<file path="src/rtl/rom_access_arbiter.sv">
// ---------------------------------------------------------------------------
// rom_access_arbiter
//
// Two-master arbiter/sequencer in front of the boot ROM controller.
// m0 = instruction fetch, m1 = debug/data. Requests are serialised onto the
// single ROM port. Each grant produces exactly one response pulse to the
// master that owned the grant. Misaligned addresses, a missing rom_ready and
// an MBIST entry during an access all produce error responses. While
// mbist_en is high, no new grants are issued.
//
// Optional build macro: ROM_ARB_STATS_EN adds saturating grant/error
// counters. Without it the stat_* outputs are tied to zero.
//
// Ports:
//   clk, rst_n                  clock, asynchronous active-low reset
//   mX_req / mX_addr            request and byte address (held until mX_gnt)
//   mX_gnt                      combinational one-cycle grant (IDLE only)
//   mX_rvalid/mX_rdata/mX_err   one-cycle response to master X
//   rom_req / rom_addr          ROM access request and byte address
//   rom_rdata / rom_ready       ROM read data and data-valid
//   mbist_en                    DFT MBIST mode, fences new grants
//   arb_idle                    no access in flight and no response pending
//   stat_clr                    synchronous clear of statistics counters
//   stat_gnt0/stat_gnt1/stat_err  statistics counters
//
// States:
//   S_IDLE | arbitrate, grant, launch aligned ROM read
//   S_WAIT | ROM read in flight, waiting for rom_ready / timeout / MBIST
// ---------------------------------------------------------------------------
module rom_access_arbiter #(
    parameter int ADDR_W     = 15,
    parameter int DATA_W     = 32,
    parameter int FIXED_PRIO = 0,
    parameter int TIMEOUT    = 4
) (
    input  logic              clk,
    input  logic              rst_n,
    input  logic              m0_req,
    input  logic [ADDR_W-1:0] m0_addr,
    output logic              m0_gnt,
    output logic              m0_rvalid,
    output logic [DATA_W-1:0] m0_rdata,
    output logic              m0_err,
    input  logic              m1_req,
    input  logic [ADDR_W-1:0] m1_addr,
    output logic              m1_gnt,
    output logic              m1_rvalid,
    output logic [DATA_W-1:0] m1_rdata,
    output logic              m1_err,
    output logic              rom_req,
    output logic [ADDR_W-1:0] rom_addr,
    input  logic [DATA_W-1:0] rom_rdata,
    input  logic              rom_ready,
    input  logic              mbist_en,
    output logic              arb_idle,
    input  logic              stat_clr,
    output logic [15:0]       stat_gnt0,
    output logic [15:0]       stat_gnt1,
    output logic [15:0]       stat_err
);

    typedef enum logic {S_IDLE, S_WAIT} state_t;

    // The final WAIT cycle in which rom_ready is still accepted.
    localparam logic [3:0] CNT_LAST = 4'(TIMEOUT - 1);

    state_t            state_q, state_d;
    logic              owner_q, owner_d;
    logic              last_gnt_q, last_gnt_d;
    logic [3:0]        cnt_q, cnt_d;
    logic [ADDR_W-1:0] rom_addr_q, rom_addr_d;
    logic              rvalid_q, rvalid_d;
    logic              rerr_q, rerr_d;
    logic [DATA_W-1:0] rdata_q, rdata_d;
    logic              rown_q, rown_d;

    logic              elig0, elig1;
    logic              win1;
    logic [ADDR_W-1:0] win_addr;

    assign elig0 = m0_req & ~mbist_en;
    assign elig1 = m1_req & ~mbist_en;

    always_comb begin
        win1 = elig1;
        if (elig0 && elig1) begin
            win1 = (FIXED_PRIO != 0) ? 1'b0 : ~last_gnt_q;
        end
    end

    assign win_addr = win1 ? m1_addr : m0_addr;

    always_ff @(posedge clk or negedge rst_n) begin
        if (!rst_n) begin
            state_q    <= S_IDLE;
            owner_q    <= 1'b0;
            last_gnt_q <= 1'b1;
            cnt_q      <= '0;
            rom_addr_q <= '0;
            rvalid_q   <= 1'b0;
            rerr_q     <= 1'b0;
            rdata_q    <= '0;
            rown_q     <= 1'b0;
        end else begin
            state_q    <= state_d;
            owner_q    <= owner_d;
            last_gnt_q <= last_gnt_d;
            cnt_q      <= cnt_d;
            rom_addr_q <= rom_addr_d;
            rvalid_q   <= rvalid_d;
            rerr_q     <= rerr_d;
            rdata_q    <= rdata_d;
            rown_q     <= rown_d;
        end
    end

    always_comb begin
        state_d    = state_q;
        owner_d    = owner_q;
        last_gnt_d = last_gnt_q;
        cnt_d      = cnt_q;
        rom_addr_d = rom_addr_q;
        rvalid_d   = 1'b0;
        rerr_d     = 1'b0;
        rdata_d    = '0;
        rown_d     = rown_q;
        m0_gnt     = 1'b0;
        m1_gnt     = 1'b0;
        rom_req    = 1'b0;

        case (state_q)
            S_IDLE: begin
                if (elig0 || elig1) begin
                    m0_gnt     = ~win1;
                    m1_gnt     = win1;
                    owner_d    = win1;
                    last_gnt_d = win1;
                    if (win_addr[1:0] == 2'b00) begin
                        rom_req    = 1'b1;
                        rom_addr_d = win_addr;
                        cnt_d      = '0;
                        state_d    = S_WAIT;
                    end else begin
                        // Misaligned: never touches the ROM, error next cycle.
                        rvalid_d = 1'b1;
                        rerr_d   = 1'b1;
                        rown_d   = win1;
                    end
                end
            end
            S_WAIT: begin
                // A grant needs mbist_en low, so mbist_en seen here has risen
                // during the access. Abort takes priority over a late ready.
                if (mbist_en) begin
                    rvalid_d = 1'b1;
                    rerr_d   = 1'b1;
                    rown_d   = owner_q;
                    state_d  = S_IDLE;
                end else if (rom_ready) begin
                    rvalid_d = 1'b1;
                    rdata_d  = rom_rdata;
                    rown_d   = owner_q;
                    state_d  = S_IDLE;
                end else if (cnt_q == CNT_LAST) begin
                    rvalid_d = 1'b1;
                    rerr_d   = 1'b1;
                    rown_d   = owner_q;
                    state_d  = S_IDLE;
                end else begin
                    cnt_d = cnt_q + 4'd1;
                end
            end
            default: state_d = S_IDLE;
        endcase
    end

    // The address is combinational in the launch cycle and held afterwards.
    assign rom_addr  = rom_req ? win_addr : rom_addr_q;

    assign m0_rvalid = rvalid_q & ~rown_q;
    assign m1_rvalid = rvalid_q & rown_q;
    assign m0_err    = m0_rvalid & rerr_q;
    assign m1_err    = m1_rvalid & rerr_q;
    assign m0_rdata  = m0_rvalid ? rdata_q : '0;
    assign m1_rdata  = m1_rvalid ? rdata_q : '0;

    // Low from the grant cycle through the response cycle.
    assign arb_idle  = (state_q == S_IDLE) & ~rvalid_q & ~(m0_gnt | m1_gnt);

`ifdef ROM_ARB_STATS_EN
    logic [15:0] stat_gnt0_q, stat_gnt1_q, stat_err_q;

    always_ff @(posedge clk or negedge rst_n) begin
        if (!rst_n) begin
            stat_gnt0_q <= '0;
            stat_gnt1_q <= '0;
            stat_err_q  <= '0;
        end else if (stat_clr) begin
            stat_gnt0_q <= '0;
            stat_gnt1_q <= '0;
            stat_err_q  <= '0;
        end else begin
            if (m0_gnt && (stat_gnt0_q != 16'hFFFF)) stat_gnt0_q <= stat_gnt0_q + 16'd1;
            if (m1_gnt && (stat_gnt1_q != 16'hFFFF)) stat_gnt1_q <= stat_gnt1_q + 16'd1;
            if (rvalid_q && rerr_q && (stat_err_q != 16'hFFFF)) stat_err_q <= stat_err_q + 16'd1;
        end
    end

    assign stat_gnt0 = stat_gnt0_q;
    assign stat_gnt1 = stat_gnt1_q;
    assign stat_err  = stat_err_q;
`else
    logic unused_stat_clr;
    assign unused_stat_clr = stat_clr;
    assign stat_gnt0 = '0;
    assign stat_gnt1 = '0;
    assign stat_err  = '0;
`endif

endmodule

</file>
<file path="config.mk">
export PLATFORM = ihp-sg13g2
export DESIGN_NAME = rom_access_arbiter
export DESIGN_NICKNAME = d
export VERILOG_FILES = /design/src/rtl/rom_access_arbiter.sv
export SDC_FILE = /design/constraint.sdc
export NUM_CORES = 1
export LEC_CHECK = 0
export BUFFER_PORTS_ARGS = -buffer_cell sg13g2_buf_4
export CAP_MARGIN = 20
export CELL_PAD_IN_SITES_DETAIL_PLACEMENT = 1
export CELL_PAD_IN_SITES_GLOBAL_PLACEMENT = 2
export CORE_ASPECT_RATIO = 1.5
export CORE_MARGIN = 20
export CORE_UTILIZATION = 27
export CTS_BUF_LIST = sg13g2_buf_4 sg13g2_buf_8
export DETAILED_ROUTE_END_ITERATION = 8
export PLACE_DENSITY = 0.95
export REMOVE_ABC_BUFFERS = 1
export SYNTH_ARGS = -nofsm -noshare
export SYNTH_HDL_FRONTEND = slang
export SYNTH_SLANG_ARGS = --single-unit
</file>
<file path="constraint.sdc">
create_clock -name clk -period 1.4 [get_ports clk]
set_clock_uncertainty 0.15 [all_clocks]
set_input_delay 0.14 -clock clk [delete_from_list [all_inputs] [get_ports clk]]
set_output_delay 0.14 -clock clk [all_outputs]
set_load 0.005 [all_outputs]
</file>
# Yosys cells after proc, flatten, opt, wreduce, memory -nomap -nowiden
# Index checks and enable logic that the tools add are counted.
[totals]
register_bits = 57
latchBits = 0
ram_bits = 0
rom_bits = 0
inputBits = 69
out_inout_bits = 135
wordCells = 81
n_memories = 0
[classes]
addsub = 1
n_mul = 0
div_mod_pow = 0
n_lt_le_gt_ge = 0
eq_ne = 8
shift = 0
mux = 40
bitwise = 16
n_reduce_logical = 7
[ops]
columns = ["operator", "count"]
rows = [
  ["2-to-1 mux 32 bit", 5],
  ["2-to-1 mux 15 bit", 2],
  ["2-to-1 mux 1 bit", 23],
  ["2-to-1 mux 4 bit", 5],
  ["!= test 2 bit, second input constant", 6],
  ["AND 1 bit", 8],
  ["case mux 1 bit (2 select lines)", 4],
  ["case mux 4 bit (2 select lines)", 1],
  ["NOT 1 bit", 7],
  ["AND reduction 3 bit", 2],
  ["AND reduction 5 bit", 1],
  ["adder 4 x 1 -> 4 bit, second input constant", 1],
  ["== test 4 x 2 -> 1 bit, second input constant", 1],
  ["!= test 4 x 3 -> 1 bit, second input constant", 1],
  ["logical NOT 2 bit", 1],
  ["AND reduction 2 bit", 1],
  ["logical AND 1 bit", 1],
  ["logical OR 1 bit", 1],
  ["OR 1 bit", 1],
]

# Depth between registers and ports, before layout
# Gate-level depths: netlist of run 1.
[logic_depth]
word_depth = 10
mapped_depth = 7
depth_no_buf = 5

# Least setup slack after synthesis of run 1
# No wires, ideal clock.
[synth_path]
kind = "input -> output"
start = "input mbist_en"
end = "output rom_addr[10]"
arrival_ps = 918
required_time_ps = 1110
setup_slack_ps = 192
path_stages = 6
path_buffers = 2
cell_sequence = "buf_8 nand2b_2 nor2_2 buf_2 mux2_1 mux2_1"
[synth_via]
elab_chain_cells = 10
elab_cells_between_ends = 12
cone_classes = "mux (6); bitwise (3); reduce/logical (3)"
[synth_lines]
columns = ["element", "line", "text"]
rows = [
  ["from (decl)", "54", "input logic mbist_en,"],
  ["NOT 1 bit *", "81, 82", ""],
  ["AND 1 bit (on tied branches)", "81, 82", ""],
  ["logical AND 1 bit", "86", "if (elig0 && elig1) begin"],
  ["2-to-1 mux 1 bit", "86", ""],
  ["2-to-1 mux 15 bit", "91", "assign win_addr = win1 ? m1_addr : m0_addr;"],
  ["logical NOT 2 bit", "138", "if (win_addr[1:0] == 2'b00) begin"],
  ["2-to-1 mux 1 bit", "138", ""],
  ["2-to-1 mux 1 bit", "133", "if (elig0 || elig1) begin"],
  ["2-to-1 mux 1 bit", "131", "case (state_q)"],
  ["2-to-1 mux 15 bit *", "178", "assign rom_addr = rom_req ? win_addr : rom_addr_q;"],
  ["to (decl)", "51", "output logic [ADDR_W-1:0] rom_addr,"],
]
# Every way passes the cells marked *; elsewhere a longest branch is shown, timed or not.

# Worst setup path after layout of run 1
[layout_path]
start = "register last_gnt_q"
end = "output rom_addr[6]"
[layout_via]
elab_chain_cells = 8
[layout_lines]
columns = ["element", "line", "text"]
rows = [
  ["from (decl)", "69", "logic last_gnt_q, last_gnt_d;"],
  ["from (signal assigned)", "107", "last_gnt_q <= last_gnt_d;"],
  ["NOT 1 bit *", "87", "win1 = (FIXED_PRIO != 0) ? 1'b0 : ~last_gnt_q;"],
  ["2-to-1 mux 1 bit *", "86", ""],
  ["2-to-1 mux 15 bit *", "91", ""],
  ["logical NOT 2 bit", "138", ""],
  ["2-to-1 mux 1 bit", "138", ""],
  ["2-to-1 mux 1 bit", "133", ""],
  ["2-to-1 mux 1 bit", "131", ""],
  ["2-to-1 mux 15 bit *", "178", ""],
]
# Marked as above.

==> key figures, run 1 <==
Run status
  – Status: complete, but fails checks
  – Failing checks: max-fanout violations, negative setup slack

Layout
  – P&R area growth vs syn: 69.4%
  – Fin nets: 625
  – Diode count: 0
  – Fillcell total: 1287
  – Area taken by flip-flops and latches: 2790 um2
  – Ratio of cells with drive above 1 in the final layout: a little over a third
  – Multi-input gate area: between 1500 and 2000 um2
  – Util after Layout: 47.2%
  – Final Cell Area: between 8000 and 9000 um2

Floorplan
  – # rows: 44
  – Die height: 211 um
  – DIE AREA: 32500 um2
  – TAP cells: 0
  – CORE AREA: 18900 um2
  – Initial Util: 27.8%
  – Die X: 154 um
  – IO Pins: 204

Power and ir drop
  – Max VDD drop: 5.82 mV
  – Pleak: around 0.66 uW
  – Pwr dens: 548 nW/um2

Yosys
  – Area leader, netlist: dfrbpq_1
  – Largest cells by area after synthesis: dfrbpq_1 (53%), and2_1 (19%), mux2_1 (9.0%)
  – Mean Syn Cell Area: 16.8 um2
  – Mapped Area: 5270 um2
  – Mapped Cells: 313
  – Cell variety after synth: 27
  – Sequential area share after synthesis: 53.0%
  – Most common flop cell mapped by yosys: dfrbpq_1
  – Yosys warns: 1
  – FF+latch count, synth: 57
  – Yosys top cell area share: between 50 and 60%

Clock network
  – Clk slew on worst S/H paths: approximately 30 ps
  – Clk sinks: 57
  – CTS tree: done
  – Clock Latency Late Sink: between 200 and 250 ps
  – Clk buf depth: 2
  – Clock buffer count from CTS: 17
  – Root buffer cell: buf_8
  – Htree depth: 4

Global routing
  – Pin count of the biggest net entering global routing: 17
  – Initial antenna violation count: 0
  – Vias in the first global route: 3004
  – Total GRT Usage: 7.19%
  – First-pass GRT wire length: 24900 um
  – Total congestion overflow: 0

STA
  – Min Tclk post-route: about 1500 ps
  – Max_slew headroom: 90.0%
  – Worst setup margin: -101 ps
  – Pins over their fanout limit: 1
  – Slew Limit Fails: 0
  – FMAX: 666 MHz
  – RSZ-0062 raised after global routing: true
  – Hold Vio Cnt, Final: 0
  – Final setup fails: 13
  – Worst-Margin Slew: 250 ps
  – Setup_tns: -1200 ps
  – Period utilization: 107%

Drt
  – DRT Pass-1 Iters: 4
  – Routed len/inst: about 30 um
  – Routed WL: 17200 um
  – Iter 0 DRT Violations: 83
  – Vias post-DR: 2699
  – DRC violations left: 0
  – Vias per inst: ~4.8
  – Post-DRT Antenna Nets: 0

Setup path
  – Startpoint Class: register
  – Worst Path Arrival: 1210 ps
  – Crit end category: output pin
  – CP Class: reg2out
  – Worst Path Max Fanout: 5
  – Worst Path Required: 1110 ps

Place
  – Gpl congestion: 0.597
  – IO buf count: 154
  – Placed instance area: 7740 um2
  – DPL Wire Length: 13700 um

Run
  – Max capacitance violation total: 0

Hold path
  – Type of the worst min-delay path: in2reg
[per-stage QoR]
| stage | setup slack [ps] | cells | power (uW) | hold WS [ps] |
|---|---|---|---|---|
| after CTS | -88.6 | 559 | 4900 | 65.8 |
| after floorplan | -242 | 295 | 2880 | 74.4 |
| after global placement | -43.6 | 488 | 3370 | 116 |
| after global routing | -200 | 561 | 5100 | 69.8 |
| after detailed placement | -142 | 489 | 3410 | 116 |
| final | -101 | 561 | 4890 | 74.2 |
[logic make-up (layout without fill, tap and decap cells)]
family / count (synthesis) / after routing / share of synthesized area (%)
AOI/OAI and AO/OA: 20 / 20 / 3.68
buffers and inverters: 71 / 272 / 10.1
DFF: 57 / 57 / 53.0
muxes: 26 / 26 / 8.96
other: 1 / 48 / 0.138
and+or+nand+nor: 138 / 138 / 24.1
[cell usage after synthesis (all sizes together), types with 2 or more instances]
cell    count
nor3        5
inv         6
nand2b      4
buf        65
dfrbpq     57
and2      108
nor2b       4
a22oi       2
o21ai       9
nand2       3
nand3       2
a21oi       7
nor2        7
mux2       26
nor4        2
[cell usage in the layout (no fill, tap or decap)]
cell type      netlist  layout
dlygate4sd3_1        0      34
a221oi_1             1       1
and4_1               1       1
buf_8                1      23
dfrbpq_1            57      56
mux2_1              26      26
nand2_1              3       3
nor2_1               6       6
nor4_1               1       1
o21ai_1              9       9
a22oi_1              2       2
a21oi_1              7       6
nand2b_1             3       3
inv_1                6      13
buf_16               0       1
or4_1                1       1
buf_1               60      32
a21oi_2              0       1
nor4_2               1       1
buf_4                1     156
nor2b_1              4       2
or2_1                1       1
nand2b_2             1       1
a21o_1               1       1
nor2b_2              0       2
tielo                1      48
nor2_2               1       1
buf_2                3      13
nor3_1               5       5
and2_2               0       2
dfrbpq_2             0       1
nand3_1              2       2
and2_1             108     106
[worst max-delay path, cell delays in order (launching register included)]
cell and delay (ps):
dfrbpq_2 200, nand2b_1 80, a21oi_2 60, o21ai_1 130, buf_4 170, buf_2 100, mux2_1 170, buf_4 80
[state kept, by name (all words and copies together) (netlist names)]
register    cells
rdata_q        32
rom_addr_q     15
cnt_q           4
last_gnt_q      1
owner_q         1
rerr_q          1
rown_q          1
rvalid_q        1
state_q         1
[area by class of cell]
cell class,instances,share of cell area [%]
sequential,57,31.3
tie,48,3.90
timing repair buffer,242,37.6
inverter,6,0.366
clock buffer,17,4.49
clock inverter,7,0.427
multi-input combinational,184,21.9
[worst paths after layout]
kind	startpoint	to	slack, ps	cells past startpoint
max in group asynchronous	rst_n	rdata_q[3]	360	4
worst min register to register	rom_addr_q[0]	rom_addr_q[0]	120	1
min in group asynchronous	rst_n	rvalid_q	350	2
worst max-delay path	last_gnt_q	rom_addr[6]	-100	7
worst min-delay path	m1_req	owner_q	70	4
worst max register to register	last_gnt_q	rom_addr_q[8]	110	8
[routing by layer]
metal / vias to the layer above / global-route usage [%] / routed length [um]
Metal1: 1443 / - / -
Metal2: 1244 / 18.7 / 9450
Metal3: 12 / 11.0 / 7640
Metal4: 0 / 0.0420 / 89
Metal5: - / 0 / 0
[power by group]
group / internal [uW] / switching [uW]
Combinational: 536 / 383
Clock: 895 / 482
Sequential: 2510 / 86.7
[repair_timing]
item | CTS | global route
setup endpoints to repair | 76 | 85
hold endpoints to repair | 39 | 0
pin swaps | 3 | 3
setup buffers | 12 | 5
hold buffers | 34 | 0
resized for setup | 11 | 7
Note: power is estimated with default switching activity, not from simulation.
==> inputs of run 2 (changes only) <==
- CAP_MARGIN: 20 -> 15
- SETUP_SLACK_MARGIN: not set -> 0.02
==> run 2 against run 1 <==
Against the previous run:
- flip-flop and latch count unchanged
- core utilization hardly changed
- the flow still finishes with violations (max-fanout violations, negative setup slack)
- cell area barely moved
- die area unchanged
- critical path depth unchanged
- global-route usage hardly changed
- register-to-register slack is essentially flat
- sequential share of layout area barely moved
- clock-buffer cell count did not move
- non-clock buffer count did not move
==> key figures, run 2 (synthesis results as in run 1) <==
Run status
  – Status: complete, but fails checks (unchanged)
  – Failing checks: max-fanout violations, negative setup slack (unchanged)

Floorplan
  – CORE AREA: 18900 um2 (unchanged)
  – Die X: 154 um (unchanged)
  – Die height: 211 um (unchanged)
  – TAP cells: 0 (unchanged)
  – Initial Util: 27.8% (unchanged)
  – # rows: 44 (unchanged)
  – DIE AREA: 32500 um2 (unchanged)
  – IO Pins: 204 (unchanged)

Clock network
  – Clk buf depth: 2 (unchanged)
  – Clock Latency Late Sink: 220 ps (about the same)
  – Root buffer cell: buf_8 (unchanged)
  – Clk slew on worst S/H paths: 30 ps (about the same)
  – Clock buffer count from CTS: 17 (unchanged)
  – Htree depth: 4 (unchanged)
  – Clk sinks: 57 (unchanged)
  – CTS tree: done (unchanged)

Layout
  – Fin nets: 625 (unchanged)
  – Top reg by flops: rdata_q (unchanged)
  – Multi-input gate area: 1950 um2 (unchanged)
  – P&R area growth vs syn: 69.4% (about the same)
  – Area taken by flip-flops and latches: 2800 um2 (was 2790 um2)
  – Regs by FF count: rdata_q: 32 flops, rom_addr_q: 15 flops, cnt_q: 4 flops (unchanged)
  – Ratio of cells with drive above 1 in the final layout: 36.2% (was 36.0%)
  – Post-Layout Cell Count: 561 (unchanged)
  – Fillcell total: 1286 (was 1287)
  – Diode count: 0 (unchanged)
  – Largest register FFs: 32 (unchanged)
  – Most frequent cells in the layout: buf_4 (156), and2_1 (106), dfrbpq_1 (55) (was buf_4 (156), and2_1 (106), dfrbpq_1 (56))
  – Most common cell after layout, fill and taps aside: buf_4 (unchanged)

Setup path
  – Worst Setup SP: last_gnt_q (unchanged)
  – Worst Path Max Fanout: 5 (unchanged)
  – Worst r2r dst: rom_addr_q[8] (unchanged)
  – Worst Path Required: 1110 ps (about the same)
  – Worst Path Arrival: 1210 ps (about the same)
  – Worst Reg2Reg Path Length in Cells: 8 (unchanged)
  – Crit end category: output pin (unchanged)
  – Startpoint Class: register (unchanged)
  – CP Class: reg2out (unchanged)
  – Register-to-Register Setup Slack: 110 ps (about the same)
  – Reg2Reg Launch Point: last_gnt_q (unchanged)

Global routing
  – Pin count of the biggest net entering global routing: 17 (unchanged)
  – Total congestion overflow: 0 (unchanged)
  – First-pass GRT wire length: 24900 um (unchanged)
  – Vias in the first global route: 2995 (was 3004)
  – Initial antenna violation count: 0 (unchanged)
  – Total GRT Usage: 7.19% (about the same)

Power and ir drop
  – Max VDD drop: 5.82 mV (about the same)
  – Total Power: 4890 uW (about the same)
  – Pleak: 0.658 uW (about the same)
  – Pwr dens: 548 nW/um2 (about the same)

Hold path
  – Hold path endpoint: owner_q (unchanged)
  – Type of the worst min-delay path: in2reg (unchanged)
  – Worst hold path depth: 4 (unchanged)
  – Hold_sp: m1_req (unchanged)

Drt
  – Vias per inst: 4.81 (about the same)
  – DRT Pass-1 Iters: 4 (unchanged)
  – Vias post-DR: 2698 (was 2699)
  – DRC violations left: 0 (unchanged)
  – Metal2 Wirelength: 9470 um (was 9450 um)
  – Iter 0 DRT Violations: 81 (was 83)
  – Metal3 wire len: 7640 um (about the same)
  – Routed len/inst: 30.6 um (about the same)
  – DR top layer: Metal4 (unchanged)
  – Routed WL: 17200 um (about the same)
  – WL Metal4: 63 um (was 89 um)
  – Post-DRT Antenna Nets: 0 (unchanged)

STA
  – FMAX: 667 MHz (was 666 MHz)
  – Max_slew headroom: 90.0% (about the same)
  – RSZ-0062 raised after global routing: true (unchanged)
  – Pins over their fanout limit: 1 (unchanged)
  – Min Tclk post-route: 1500 ps (about the same)
  – Worst-Margin Slew: 250 ps (about the same)
  – Slew Limit Fails: 0 (unchanged)
  – Final setup fails: 13 (unchanged)
  – Period utilization: 107% (about the same)
  – Worst setup margin: -99.2 ps (was -101 ps)
  – Hold Vio Cnt, Final: 0 (unchanged)

Run
  – Max capacitance violation total: 0 (unchanged)

Place
  – Gpl congestion: 0.597 (unchanged)
  – Cell count after placement: 489 (unchanged)
  – IO buf count: 154 (unchanged)
  – DPL Wire Length: 13700 um (unchanged)
run 2: changes by cell type in the layout (fill, tap and decap cells not counted):
cell and change:
dfrbpq_2 +1, dfrbpq_1 -1
run 2: cell type report:
type,instances,share of cell area [%]
Tie cell,48,3.90
Sequential cell,57,31.3
Inverter,6,0.366
Multi-Input combinational cell,184,21.9
Timing Repair Buffer,242,37.6
Clock inverter,7,0.427
Clock buffer,17,4.49
run 2: critical path, cell delays in order, from the launching register on:
cell	delay, ps
dfrbpq_2	200
nand2b_1	80
a21oi_2	60
o21ai_1	130
buf_4	170
buf_2	100
mux2_1	170
buf_4	80
run 2: worst max path at each step:
stage                   end  slack, ps  cells past startpoint
2_1_floorplan      cnt_q[0]       -240                      5
3_3_place_gp   rom_addr[12]        -40                      7
3_5_place_dp   rom_addr[10]       -140                      7
4_1_cts        rom_addr[13]        -90                      7
5_1_grt         rom_addr[9]       -200                      7
6_report        rom_addr[6]       -100                      7
run 2: stage by stage:
| step | setup slack [ps] | util [%] | setup TNS (ps) | hold slack, ps | area, um2 |
|---|---|---|---|---|---|
| after floorplan | -242 | - | -6770 | 74.4 | 5110 |
| after global placement | -43.6 | 40.9 | -451 | 116 | 7740 |
| after detailed placement | -142 | 40.9 | -2620 | 116 | 7740 |
| after CTS | -88.6 | 46.8 | -1090 | 65.8 | 8850 |
| after global routing | -200 | 47.2 | -2560 | 69.8 | 8920 |
| final | -99.2 | 47.2 | -1170 | 74.3 | 8920 |
run 2: report_power, final:
group          total [uW]  internal (uW)  switching (uW)
combinational         920            536             384
clock                1380            895             482
sequential           2600           2510            86.8
total                4890           3940             952
run 2: metal layers:
layer,up-vias,GRT usage [%]
Metal5,-,0
Metal4,0,0.0420
Metal3,12,10.9
Metal2,1243,18.7
Metal1,1443,-
run 2: timing repair:
item | 4_1_cts | 5_1_grt
pin swaps | 3 | 3
hold buffers | 34 | 0
resized for setup | 11 | 8
setup endpoints to repair | 78 | 86
setup buffers | 12 | 5
hold endpoints to repair | 39 | 0
==> inputs of run 3 (changes only) <==
- MAX_ROUTING_LAYER: not set -> Metal4
==> run 3 against run 2 <==
Against the previous run:
- the run still ends with max-fanout violations, negative setup slack unresolved
- first-iteration DRC count is 25% higher
- sequential power hardly changed
- die area stayed put
- highest routed layer unchanged
- via count is 0.52% lower
- combinational power hardly changed
- worst hold slack worse by 25 ps
- worst setup slack worse by 2.5 ps
- critical path depth stayed put
- clock-buffer cell count stayed put
==> key figures, run 3 (synthesis results as in run 1) <==
Run status
  – Status: complete, but fails checks (unchanged)
  – Failing checks: max-fanout violations, negative setup slack (unchanged)

Drt
  – Vias post-DR: 2684 (was 2698)
  – Routed WL: 17200 um (about the same)
  – Routed len/inst: 30.7 um (was 30.6 um)
  – DRT Pass-1 Iters: 4 (unchanged)
  – Vias per inst: 4.78 (was 4.81)
  – Post-DRT Antenna Nets: 0 (unchanged)
  – Iter 0 DRT Violations: 101 (was 81)
  – DRC violations left: 0 (unchanged)

Clock network
  – Clk sinks: 57 (unchanged)
  – Clk slew on worst S/H paths: 30 ps (about the same)
  – Clk buf depth: 2 (unchanged)
  – Htree depth: 4 (unchanged)
  – CTS tree: done (unchanged)
  – Clock buffer count from CTS: 17 (unchanged)
  – Clock Latency Late Sink: 220 ps (about the same)
  – Root buffer cell: buf_8 (unchanged)

STA
  – Final setup fails: 13 (unchanged)
  – Worst setup margin: -102 ps (was -99.2 ps)
  – Min Tclk post-route: 1500 ps (about the same)
  – RSZ-0062 raised after global routing: true (unchanged)
  – Worst-Margin Slew: 220 ps (was 250 ps)
  – FMAX: 666 MHz (was 667 MHz)
  – Slew Limit Fails: 0 (unchanged)
  – Max_slew headroom: 91.2% (was 90.0%)
  – Pins over their fanout limit: 1 (unchanged)
  – Hold Vio Cnt, Final: 0 (unchanged)
  – Period utilization: 107% (about the same)

Floorplan
  – DIE AREA: 32500 um2 (unchanged)
  – Die height: 211 um (unchanged)
  – CORE AREA: 18900 um2 (unchanged)
  – TAP cells: 0 (unchanged)
  – Die X: 154 um (unchanged)
  – Initial Util: 27.8% (unchanged)
  – IO Pins: 204 (unchanged)
  – # rows: 44 (unchanged)

Layout
  – Fillcell total: 1283 (was 1286)
  – Util after Layout: 47.2% (about the same)
  – Most frequent cells in the layout: buf_4 (156), and2_1 (106), dfrbpq_1 (55) (unchanged)
  – P&R area growth vs syn: 69.5% (was 69.4%)
  – Most common cell after layout, fill and taps aside: buf_4 (unchanged)
  – Largest register FFs: 32 (unchanged)
  – Regs by FF count: rdata_q: 32 flops, rom_addr_q: 15 flops, cnt_q: 4 flops (unchanged)
  – Ratio of cells with drive above 1 in the final layout: 36.4% (was 36.2%)
  – Diode count: 0 (unchanged)
  – Top reg by flops: rdata_q (unchanged)
  – Fin nets: 625 (unchanged)

Power and ir drop
  – Total Power: 4900 uW (was 4890 uW)
  – Pwr dens: 548 nW/um2 (about the same)
  – Pleak: 0.658 uW (about the same)
  – Max VDD drop: 5.87 mV (was 5.82 mV)

Place
  – DPL Wire Length: 13700 um (unchanged)
  – Gpl congestion: 0.749 (was 0.597)
  – IO buf count: 154 (unchanged)
  – Pre-CTS WS: -142 ps (unchanged)

Setup path
  – Startpoint Class: register (unchanged)
  – Worst Path Required: 1110 ps (about the same)
  – Worst Path Max Fanout: 5 (unchanged)
  – Worst Reg2Reg Path Length in Cells: 8 (unchanged)
  – Worst Setup SP: last_gnt_q (unchanged)
  – Reg2Reg Launch Point: last_gnt_q (unchanged)
  – Crit end category: output pin (unchanged)
  – Worst Path Arrival: 1210 ps (about the same)
  – CP Class: reg2out (unchanged)

Global routing
  – Pin count of the biggest net entering global routing: 17 (unchanged)
  – Vias in the first global route: 3015 (was 2995)
  – Global routing usage on Metal2: 18.7% (about the same)
  – GRT busiest layer: Metal2 (unchanged)
  – Total GRT Usage: 9.98% (was 7.19%)
  – Total congestion overflow: 0 (unchanged)
  – First-pass GRT wire length: 25000 um (was 24900 um)
  – Global Route Metal4 Usage: 0.0280% (was 0.0420%)
  – GR Layer Usage Metal3: 10.9% (unchanged)
  – Initial antenna violation count: 0 (unchanged)

Hold path
  – Type of the worst min-delay path: in2reg (unchanged)
  – Worst hold path depth: 4 (unchanged)
  – Hold_sp: m1_req (unchanged)

Run
  – Max capacitance violation total: 0 (unchanged)
[run 3: cell types whose count changed in the layout (fill, tap and decap cells not counted)]
cell / change
nor3_2: +1
nor3_1: -1
[run 3: what timing repair did]
item | 4_1_cts | 5_1_grt
gates resized for setup | 11 | 9
endpoints found under the hold margin | 39 | 0
pin swaps | 3 | 3
setup buffers | 12 | 5
hold buffers | 34 | 0
endpoints found under the setup margin | 78 | 87
[run 3: power by group]
part / switching [uW] / internal, uW
registers: 89.5 / 2510
logic: 383 / 536
clock network: 483 / 895
[run 3: worst paths after layout]
check                                     end  slack, ps
min in group asynchronous            rvalid_q        350
worst min-delay path                  owner_q         50
max in group asynchronous         rdata_q[28]        370
worst min register to register  rom_addr_q[0]        120
worst max-delay path              rom_addr[6]       -100
worst max register to register  rom_addr_q[8]        110
[run 3: through the flow]
step | TNS [ps] | hold slack, ps | instance area, um2 | instances
final | -1190 | 49.6 | 8930 | 561
after global routing | -2560 | 56.6 | 8930 | 561
after CTS | -1090 | 65.8 | 8850 | 558
after detailed placement | -2620 | 116 | 7740 | 489
after global placement | -451 | 116 | 7740 | 488
after floorplan | -6770 | 74.4 | 5110 | 295
[run 3: per-layer routing]
layer	wire length [um]	part of all wire, %
Metal2	9450	55
Metal3	7650	44
Metal4	102	0.59
Metal5	0	0
[run 3: area by class of cell]
| cell class | count | area (um2) | area share (%) |
|---|---|---|---|
| multi-input cells | 184 | 1960 | 21.9 |
| flip-flops and latches | 57 | 2800 | 31.3 |
| clock buffers | 17 | 401 | 4.49 |
| repair buffers | 242 | 3360 | 37.6 |
| tie cells | 48 | 348 | 3.90 |
| clock inverters | 7 | 38.1 | 0.427 |
| inverters | 6 | 32.7 | 0.366 |
[run 3: critical path, cell delays in order, from the launching register on]
cell and delay [ps]:
dfrbpq_2 200, nand2b_1 80, a21oi_2 60, o21ai_1 130, buf_4 170, buf_2 100
mux2_1 170, buf_4 80
